[config.mk]
export PLATFORM = ihp-sg13g2
export DESIGN_NAME = digit_serial_tx
export DESIGN_NICKNAME = d
export VERILOG_FILES = /design/src/rtl/digit_serial_tx.sv
export SDC_FILE = /design/constraint.sdc
export NUM_CORES = 1
export LEC_CHECK = 0
export BUFFER_PORTS_ARGS = -buffer_cell sg13g2_buf_2
export CAP_MARGIN = 10
export CORE_MARGIN = 17
export CORE_UTILIZATION = 45
export DETAILED_ROUTE_END_ITERATION = 10
export GPL_TIMING_DRIVEN = 0
export PLACE_DENSITY = 0.77
export SLEW_MARGIN = 0
export SYNTH_ARGS = -nofsm -noshare
export SYNTH_HDL_FRONTEND = slang
export SYNTH_SLANG_ARGS = --single-unit
[constraint.sdc]
create_clock -name CLK -period 1 [get_ports CLK]
set_input_delay 0.25 -clock CLK [delete_from_list [all_inputs] [get_ports CLK]]
set_output_delay 0.25 -clock CLK [all_outputs]
set_load 0.01 [all_outputs]
[src/rtl/digit_serial_tx.sv]
// Parallel-in, serial-out BCD digit transmitter: captures DIGITS nibbles and shifts
// them out MSB-first at DIV clocks per bit, with bit/digit strobes and a done pulse.
module digit_serial_tx #(
   parameter int DIGITS = 4,
   parameter int DIV    = 4
) (
   input  logic                  CLK,
   input  logic                  RST,
   input  logic                  START,
   input  logic [4*DIGITS-1:0]   DIN,
   output logic                  SOUT,
   output logic                  BIT_STB,
   output logic                  DIGIT_STB,
   output logic                  BUSY,
   output logic                  DONE
);

   localparam int NBITS = 4 * DIGITS;
   localparam int CW    = (NBITS > 1) ? $clog2(NBITS) : 1;
   localparam int DW    = (DIV > 1) ? $clog2(DIV) : 1;

   typedef enum logic [1:0] {
      S_IDLE,
      S_SHIFT,
      S_FIN
   } state_t;

   state_t             state_q, state_d;
   logic [NBITS-1:0]   sh_q, sh_d;
   logic [CW-1:0]      cnt_q, cnt_d;
   logic [DW-1:0]      div_q, div_d;
   logic               bit_end;

   always_ff @(posedge CLK) begin
      if (RST) begin
         state_q <= S_IDLE;
         sh_q    <= '0;
         cnt_q   <= '0;
         div_q   <= '0;
      end else begin
         state_q <= state_d;
         sh_q    <= sh_d;
         cnt_q   <= cnt_d;
         div_q   <= div_d;
      end
   end

   assign bit_end = (div_q == DW'(DIV - 1));

   always_comb begin
      state_d   = state_q;
      sh_d      = sh_q;
      cnt_d     = cnt_q;
      div_d     = div_q;
      SOUT      = 1'b0;
      BIT_STB   = 1'b0;
      DIGIT_STB = 1'b0;
      BUSY      = 1'b0;
      DONE      = 1'b0;
      case (state_q)
         S_IDLE: begin
            if (START) begin
               sh_d    = DIN;
               cnt_d   = CW'(NBITS - 1);
               div_d   = '0;
               state_d = S_SHIFT;
            end
         end
         S_SHIFT: begin
            BUSY = 1'b1;
            SOUT = sh_q[NBITS-1];
            if (bit_end) begin
               BIT_STB   = 1'b1;
               // bit counter counts down, so a nibble's last bit has low bits 00
               DIGIT_STB = (cnt_q[1:0] == 2'b00);
               div_d     = '0;
               if (cnt_q == '0) begin
                  state_d = S_FIN;
               end else begin
                  sh_d  = {sh_q[NBITS-2:0], 1'b0};
                  cnt_d = cnt_q - CW'(1);
               end
            end else begin
               div_d = div_q + DW'(1);
            end
         end
         S_FIN: begin
            DONE    = 1'b1;
            state_d = S_IDLE;
         end
         default: state_d = S_IDLE;
      endcase
   end

endmodule

==> results of run 1 <==
-- final timing paths --
kind                      startpoint              endpoint  slack [ns]  depth (start not counted)
max          state_q[1]$_SDFFE_PP0P_  sh_q[9]$_SDFFE_PP0P_       -0.23                          8
min                           DIN[0]  sh_q[0]$_SDFFE_PP0P_        0.23                          3
max reg2reg  state_q[1]$_SDFFE_PP0P_  sh_q[9]$_SDFFE_PP0P_       -0.23                          8
min reg2reg     sh_q[0]$_SDFFE_PP0P_  sh_q[0]$_SDFFE_PP0P_        0.33                          2
-- flip-flops by register name, indices dropped and copies added, names as in the netlist --
register  flops
div_q         2
sh_q         16
state_q       2
cnt_q         4
-- power by group through the flow --
stage	clock network, mW	logic [mW]	registers [mW]
after floorplan	0	0.174	1.42
after global placement	0	0.232	1.43
after detailed placement	0	0.254	1.43
after CTS	0.442	0.372	1.42
after global routing	0.487	0.479	1.43
final	0.442	0.450	1.42
-- worst max-delay path, stage by stage (launching register included) --
cell      delay, ns
dfrbpq_2       0.19
nand2b_2       0.13
inv_2          0.05
buf_8          0.09
nand3_1        0.11
buf_8          0.11
buf_16         0.07
buf_16         0.07
a221oi_1       0.22
-- cell type report --
| cell class | count | area (um2) |
|---|---|---|
| Fill cell | 199 | 1246 |
| Sequential cell | 24 | 1185 |
| Clock buffer | 8 | 94.35 |
| Multi-Input combinational cell | 103 | 1041 |
| Inverter | 7 | 41.73 |
| Buffer | 10 | 237.7 |
| Tie cell | 24 | 174.2 |
| Timing Repair Buffer | 64 | 845.5 |
-- layer usage --
layer   vias up  GRT usage  part of all wire
Metal1      697          -                 -
Metal3       78     0.1039              0.38
Metal5        -          0                 0
Metal2      716     0.2123              0.56
Metal4        0   0.004776             0.059
-- stage by stage --
step | cells | hold WS, ns | TNS (ns) | util | power (mW)
final | 240 | 0.2335 | -2.407 | 0.7438 | 2.316
after global routing | 240 | 0.2253 | -3.873 | 0.7438 | 2.393
after CTS | 235 | 0.2170 | -1.860 | 0.6950 | 2.230
after detailed placement | 201 | 0.2891 | -8.332 | 0.5727 | 1.687
after global placement | 191 | 0.2815 | -2.782 | 0.5578 | 1.663
after floorplan | 169 | 0.2700 | -0.1002 | - | 1.598
-- cells by family after synthesis --
group	after synthesis	synth area share
flip-flops	24	0.5012
AO/OA/AOI/OAI	42	0.2042
other	1	0.003094
multiplexers	1	0.007734
buffers and inverters	18	0.06574
AND/OR/NAND/NOR	60	0.2181
-- cells in the final DEF, fill, tap and decap left out --
cell and count:
a21o_1 2, a21oi_1 3, a221oi_1 16, a22oi_1 2
and2_1 3, and2_2 1, and3_1 2, buf_1 27
buf_16 8, buf_2 30, buf_4 6, buf_8 11
dfrbpq_1 19, dfrbpq_2 5, inv_1 5, inv_2 2
mux2_1 1, nand2_1 4, nand2_2 2, nand2b_1 15
nand2b_2 1, nand3_1 1, nand4_1 1, nor2_1 22
nor2_2 1, nor2b_1 1, nor3_1 3, nor3_2 1
nor4_2 1, o21ai_1 19, or4_1 1, tiehi 24
-- what timing repair did --
item                                    in CTS  in global routing
setup buffers                               29                 12
cloned                                       0                  0
resized for setup                           49                 22
endpoints found under the setup margin      26                 26
pin swaps                                   11                 13
==> impl_metrics.yaml, run 1 <==
sta:
  setup_viol: 21
  relSlewSlack: 0.9069
  drv_fanout: 0
  period_share: 1.232
  final-max-slew-violation-count: 0
  worst_pin_slew_ns: 0.2333
  period_minus_slack_ns: 1.232
  fmax_ghz: 0.8119
  setup_ws_ns: -0.2316
  hold_viol: 0
  rsz0062_at_grt: "true"
  clock_skew_ns: 0.005512
layout:
  diodes: 0
  drive_gt1_frac: 0.2875
  syn2layout_area_growth_pct: 54.29
  finalNetCount: 258
  fin_area_mm2: 0.003620
power_and_ir_drop:
  intPower_mw: 1.859
  max-vdd-ir-drop_mv: 4.349
  power.leakage_nw: 114.5
  p_clk_frac: 0.191
  power_switching_uw: 456.6
  combPwrFrac: 0.195
  p_seq_frac: 0.615
  switching_share: 0.1972
  p_per_area_mw_per_mm2: 639.7
synthesis:
  synth_most_common_cell: "dfrbpq_1"
  synthTopCellsByArea: "dfrbpq_1 (50%), a221oi_1 (9.9%), o21ai_1 (7.3%), nor2_1 (7.1%), nand2b_1 (6.2%)"
  yosysWarnings: 1
  ys_seq_area_frac: 0.5012
  synth_area_leader_cell: "dfrbpq_1"
  yosys-top-cells-count: "dfrbpq_1 (24), nor2_1 (23), o21ai_1 (19)"
  ys.flop_type: "dfrbpq_1"
  syn_area_per_cell_um2: 16.07
  synth_top_area_share: 0.5012
  ys_ff_latch: 24
  yosysUniqueCellTypes: 25
  netlist_instances: 146
  synth_area_mm2: 0.002346
clock_tree:
  cts_max_level: 2
  cts_root_buf: "buf_4"
  clock_latency_ns: 0.20
  cts_sinks: 24
  postCtsHoldBufs: 0
  cts_tree: "done"
  clk_pin_slew_ns: 0.05
  clock_path_buffers: 2
  cts-buffers-inserted: 5
placed_design:
  placed_cell_area_mm2: 0.002787
  gp_congestion: 0.4579
  dpl_worst_slack_ns: -0.4745
  hpwl_mm: 3.618
  portBuffers: 22
detailed_routing:
  routed_wl_mm: 6.439
  wl_metal3_mm: 2.450
  drt_iter0_markers: 101
  dr.pass1.iters: 4
  metal2_length_mm: 3.609
  drc: 0
  vias: 1491
  wl_metal4_um: 379
  detail-route-antenna-nets: 0
  routedWlPerCell_um: 26.83
  vias_per_cell: 6.213
worst_setup_path:
  crit_arrival_ns: 1.25
  path_class: "reg -> reg"
  critPathLaunchType: "flop"
  crit_fanout: 7
  end_kind: "flop"
  required_ns: 1.01
die:
  start_util: 0.4821
  boundaryPins: 24
  die_area_mm2: 0.01128
  rows: 18
  core_area_mm2: 0.004866
  die_x_um: 106.2
  die-height_um: 106.2
  tap-cell-count: 0
hold_path:
  min_path_type: "in -> reg"
run:
  cap_viol_max_count: 0
outcome:
  status: "complete, but fails checks"
  violations: "setup timing"
global_route:
  grt_max_degree: 9
  grt_overflow: 0
  grt_pass1_wl_mm: 9.352
  grt_antenna_before_repair: 0
  grt_pass1_vias: 1436
  grt_usage: 0.07673
Power figures use the tool's default switching activity.
==> run 2: changes to the inputs <==
--- a/config.mk
+++ b/config.mk
@@ -7,11 +7,13 @@
 export LEC_CHECK = 0
 export BUFFER_PORTS_ARGS = -buffer_cell sg13g2_buf_2
 export CAP_MARGIN = 10
+export CELL_PAD_IN_SITES_DETAIL_PLACEMENT = 1
+export CELL_PAD_IN_SITES_GLOBAL_PLACEMENT = 1
 export CORE_MARGIN = 17
-export CORE_UTILIZATION = 45
+export CORE_UTILIZATION = 40
 export DETAILED_ROUTE_END_ITERATION = 10
 export GPL_TIMING_DRIVEN = 0
-export PLACE_DENSITY = 0.77
+export PLACE_DENSITY = 0.84
 export SLEW_MARGIN = 0
 export SYNTH_ARGS = -nofsm -noshare
 export SYNTH_HDL_FRONTEND = slang
==> run 2 against run 1 <==
Against the previous run:
- the flow still finishes with violations (setup timing)
- final area is 0.45% lower
- routed wire length is 23% higher
- die area is 8.4% higher
- setup slack better by 0.028 ns
- non-clock buffer count is 1 higher
- clock skew is 0.0031 ns higher
- sequential share of layout area is 0.15 points higher
- clock power is 4.8% higher
- total power is 1.5% higher
- sequential cell count stayed put
- largest power group unchanged
==> impl_metrics.yaml, run 2 (synthesis gave the netlist of run 1 again) <==
detailed_routing:
  drc: 0
  vias_per_cell: 6.452
  drt_iter0_markers: 85
  dr.pass1.iters: 4
  routedWlPerCell_um: 32.98
  detail-route-antenna-nets: 0
  routed_wl_mm: 7.948
  vias: 1555
clock_tree:
  cts_sinks: 24
  cts_max_level: 2
  cts_root_buf: "buf_4"
  cts-buffers-inserted: 5
  clock_path_buffers: 2
  cts_tree: "done"
  clk_pin_slew_ns: 0.06
  clock_latency_ns: 0.21
hold_path:
  holdPathStages: 3
  min_path_type: "in -> reg"
  worstHoldEndpoint: "sh_q[0]$_SDFFE_PP0P_"
  hp-start: "DIN[0]"
worst_setup_path:
  r2r_cells: 7
  timing.rr.start: "cnt_q[2]$_SDFFE_PP0P_"
  path_class: "reg -> out"
  crit_fanout: 5
  required_ns: 0.75
  rrSetupSlack_ns: -0.18
  r2r-end: "sh_q[9]$_SDFFE_PP0P_"
  crit_arrival_ns: 0.95
  critPathLaunchType: "flop"
  critPathLaunch: "state_q[1]$_SDFFE_PP0P_"
  end_kind: "output port"
layout:
  finalNetCount: 259
  layout_commonest_cell: "buf_1"
  top_register: "sh_q"
  final_cell_mix: "buf_1 (29), buf_2 (25), tiehi (24)"
  reg_top3: "sh_q x16, cnt_q x4"
  post-route-util: 0.6616
  diodes: 0
  drive_gt1_frac: 0.3029
  nFillCells: 364
  fin_area_mm2: 0.003603
  syn2layout_area_growth_pct: 53.60
  largest_register_ffs: 16
sta:
  setup_viol: 22
  clock_skew_ns: 0.008583
  final-max-slew-violation-count: 0
  period_minus_slack_ns: 1.204
  worst_pin_slew_ns: 0.2048
  period_share: 1.204
  fmax_ghz: 0.8306
  rsz0062_at_grt: "true"
  relSlewSlack: 0.9183
  setup_ws_ns: -0.2040
  hold_viol: 0
  tns_ns: -2.707
  drv_fanout: 0
power_and_ir_drop:
  p_clk_frac: 0.197
  combPwrFrac: 0.197
  switching_share: 0.2121
  power.leakage_nw: 116.4
  p_per_area_mw_per_mm2: 652.3
  power_switching_uw: 498.5
  max-vdd-ir-drop_mv: 12.16
  power_mw: 2.351
  intPower_mw: 1.852
  p_seq_frac: 0.606
placed_design:
  gp_congestion: 0.4668
  portBuffers: 22
  hpwl_mm: 4.048
  placed_cell_area_mm2: 0.002787
  dpl_worst_slack_ns: -0.5445
die:
  die-height_um: 110.6
  rows: 19
  tap-cell-count: 0
  boundaryPins: 24
  start_util: 0.4307
  die_area_mm2: 0.01223
  die_x_um: 110.6
  core_area_mm2: 0.005447
global_route:
  grt_usage: 0.08189
  grt_antenna_before_repair: 0
  grt_pass1_wl_mm: 10.86
  grt_pass1_vias: 1511
  grt_max_degree: 9
  grt_overflow: 0
outcome:
  violations: "setup timing"
  status: "complete, but fails checks"
run:
  cap_viol_max_count: 0
[run 2: power groups by stage]
stage          Clock [mW]  Combinational, mW  Sequential, mW
3_5_place_dp            0              0.261            1.43
2_1_floorplan           0              0.174            1.42
3_3_place_gp            0              0.233            1.43
6_report            0.463              0.464            1.42
4_1_cts             0.451              0.378            1.42
5_1_grt             0.508              0.503            1.43
[run 2: metrics by stage]
step | std cells | hold WS (ns)
after floorplan | 169 | 0.2700
after global placement | 191 | 0.2811
after detailed placement | 201 | 0.3046
after CTS | 237 | 0.2306
after global routing | 241 | 0.2390
final | 241 | 0.2394
[run 2: repair_timing]
item / CTS / global route
setup buffers: 31 / 9
endpoints found under the setup margin: 26 / 26
cloned: 0 / 0
pin swaps: 13 / 20
resized for setup: 46 / 30
hold buffers: 0 / 0
[run 2: worst max path at each step]
stage,slack [ns],to
after global routing,-0.26,DIGIT_STB
after CTS,-0.18,SOUT
final,-0.20,DIGIT_STB
after global placement,-0.19,SOUT
after floorplan,-0.01,sh_q[15]$_SDFFE_PP0P_
after detailed placement,-0.54,sh_q[6]$_SDFFE_PP0P_
[run 2: layer usage]
| layer | up-vias | wire, um | track usage |
|---|---|---|---|
| Metal5 | - | 0 | 0 |
| Metal3 | 64 | 3077 | 0.1094 |
| Metal4 | 0 | 575 | 0.005104 |
| Metal1 | 703 | - | - |
| Metal2 | 788 | 4294 | 0.2297 |
[run 2: final cells by class]
| type | count | area (um2) | share of cell area |
|---|---|---|---|
| Timing Repair Buffer | 65 | 841.9 | 0.2336 |
| Clock buffer | 8 | 94.35 | 0.02618 |
| Tie cell | 24 | 174.2 | 0.04834 |
| Buffer | 10 | 208.7 | 0.05791 |
| Sequential cell | 24 | 1185 | 0.3288 |
| Multi-Input combinational cell | 103 | 1056 | 0.2931 |
| Inverter | 7 | 43.55 | 0.01208 |
[run 2: worst max-delay path, cell delays in order (launching register included)]
cell	delay [ns]
dfrbpq_2	0.19
nand2b_2	0.12
inv_2	0.05
buf_8	0.09
nand2_2	0.06
inv_2	0.04
and2_1	0.10
buf_2	0.09
==> run 3: changes to the inputs <==
==> constraint.sdc (replaced) <==
create_clock -name CLK -period 1 [get_ports CLK]
set_input_delay 0.05 -clock CLK [delete_from_list [all_inputs] [get_ports CLK]]
set_output_delay 0.05 -clock CLK [all_outputs]
set_load 0.01 [all_outputs]
==> run 3 against run 2 <==
Against the previous run:
- the run still ends with setup timing unresolved
- highest routed layer unchanged
- clock power decreased by 1%
- sequential share of layout area rose by 1.2 points
- global-route usage is 0.56 points lower
- first-iteration DRC count grew 34%
- combinational power is 7.8% lower
- cell count did not move
- via count fell by 1.2%
- clock-buffer cell count is the same
==> impl_metrics.yaml, run 3 (synthesis gave the netlist of run 1 again) <==
die:
  boundaryPins: 24
  tap-cell-count: 0
  die-height_um: 110.6
  core_area_mm2: 0.005447
  die_x_um: 110.6
  rows: 19
  start_util: 0.4307
  die_area_mm2: 0.01223
hold_path:
  hp-start: "RST"
  min_path_type: "in -> reg"
detailed_routing:
  drc: 0
  dr.pass1.iters: 4
  vias: 1537
  wl_metal4_um: 583
  vias_per_cell: 6.378
  routedWlPerCell_um: 33.15
  routed_wl_mm: 7.990
  drt_iter0_markers: 114
  detail-route-antenna-nets: 0
  metal2_length_mm: 4.410
  wl_metal3_mm: 2.997
worst_setup_path:
  rrSetupSlack_ns: -0.15
  timing.rr.start: "state_q[0]$_SDFFE_PP0P_"
  crit_arrival_ns: 1.20
  path_class: "reg -> reg"
  critPathLaunchType: "flop"
  critPathLaunch: "state_q[0]$_SDFFE_PP0P_"
  crit_fanout: 8
  required_ns: 1.05
  end_kind: "flop"
sta:
  tns_ns: -2.181
  period_minus_slack_ns: 1.154
  final-max-slew-violation-count: 0
  hold_viol: 0
  fmax_ghz: 0.8666
  worst_pin_slew_ns: 0.1958
  setup_ws_ns: -0.1539
  drv_fanout: 0
  clock_skew_ns: 0.005113
  period_share: 1.154
  rsz0062_at_grt: "true"
  setup_viol: 22
  relSlewSlack: 0.9219
clock_tree:
  cts_sinks: 24
  cts_max_level: 2
  clk_pin_slew_ns: 0.05
  cts_root_buf: "buf_4"
  cts_tree: "done"
  clock_path_buffers: 2
  clock_latency_ns: 0.20
  postCtsHoldBufs: 0
  cts-buffers-inserted: 5
placed_design:
  dpl_worst_slack_ns: -0.5445
  gp_congestion: 0.4668
  placedCellCount: 201
  portBuffers: 22
  hpwl_mm: 4.048
layout:
  drive_gt1_frac: 0.2448
  post-route-util: 0.6366
  syn2layout_area_growth_pct: 47.80
  layout_commonest_cell: "buf_1"
  layoutNonFillerInstCount: 241
  diodes: 0
  reg_top3: "sh_q x16, cnt_q x4"
  final_cell_mix: "buf_1 (34), buf_2 (28), tiehi (24)"
  largest_register_ffs: 16
  finalNetCount: 259
  top_register: "sh_q"
outcome:
  violations: "setup timing"
  status: "complete, but fails checks"
run:
  cap_viol_max_count: 0
global_route:
  grt_usage: 0.07633
  grt_overflow: 0
  grt_pass1_wl_mm: 10.19
  grt_pass1_vias: 1458
  grt_max_degree: 9
  grt_antenna_before_repair: 0
power_and_ir_drop:
  p_per_area_mw_per_mm2: 667.2
  power_mw: 2.314
  power.leakage_nw: 120.8
  max-vdd-ir-drop_mv: 4.079
==> run 3: power by group <==
group	internal (mW)	total (mW)	switching (mW)
Combinational	0.215	0.428	0.213
Sequential	1.39	1.43	0.0388
Clock	0.219	0.457	0.239
==> run 3: cell type report <==
type                       instances  area (um2)
buffer                            10       197.8
timing repair buffer              65       758.4
fill                             370        1980
inverter                           7       41.73
tie                               24       174.2
clock buffer                       8       94.35
multi-input combinational        103        1018
sequential                        24        1183
==> run 3: worst paths after layout <==
kind | to | cells after the start
max reg2reg | sh_q[8]$_SDFFE_PP0P_ | 8
max | sh_q[8]$_SDFFE_PP0P_ | 8
min | cnt_q[1]$_SDFFE_PP0P_ | 2
min reg2reg | cnt_q[3]$_SDFFE_PP0P_ | 2
==> run 3: critical path: stages, from the launching register on <==
cell,delay [ns]
dfrbpq_2,0.23
nand2b_1,0.11
inv_2,0.06
buf_8,0.08
nand3_1,0.10
buf_8,0.11
buf_16,0.07
buf_16,0.07
a221oi_1,0.16
==> run 3: per-layer routing <==
metal / vias to the layer above / track usage / share of wire
Metal1: 705 / - / -
Metal2: 746 / 0.2089 / 0.55
Metal3: 86 / 0.1059 / 0.38
Metal4: 0 / 0.004711 / 0.073
Metal5: - / 0 / 0
==> run 3: stage by stage <==
stage	hold WS [ns]	cell area [um2]
after CTS	0.03068	3190
after floorplan	0.1504	2515
after global routing	0.08281	3467
after global placement	0.2304	2714
final	0.07494	3467
after detailed placement	0.2364	2787
==> run 3: what timing repair did <==
action	CTS	global route
pin swaps	14	9
setup buffers	17	16
setup endpoints to repair	26	22
gates resized for setup	34	18
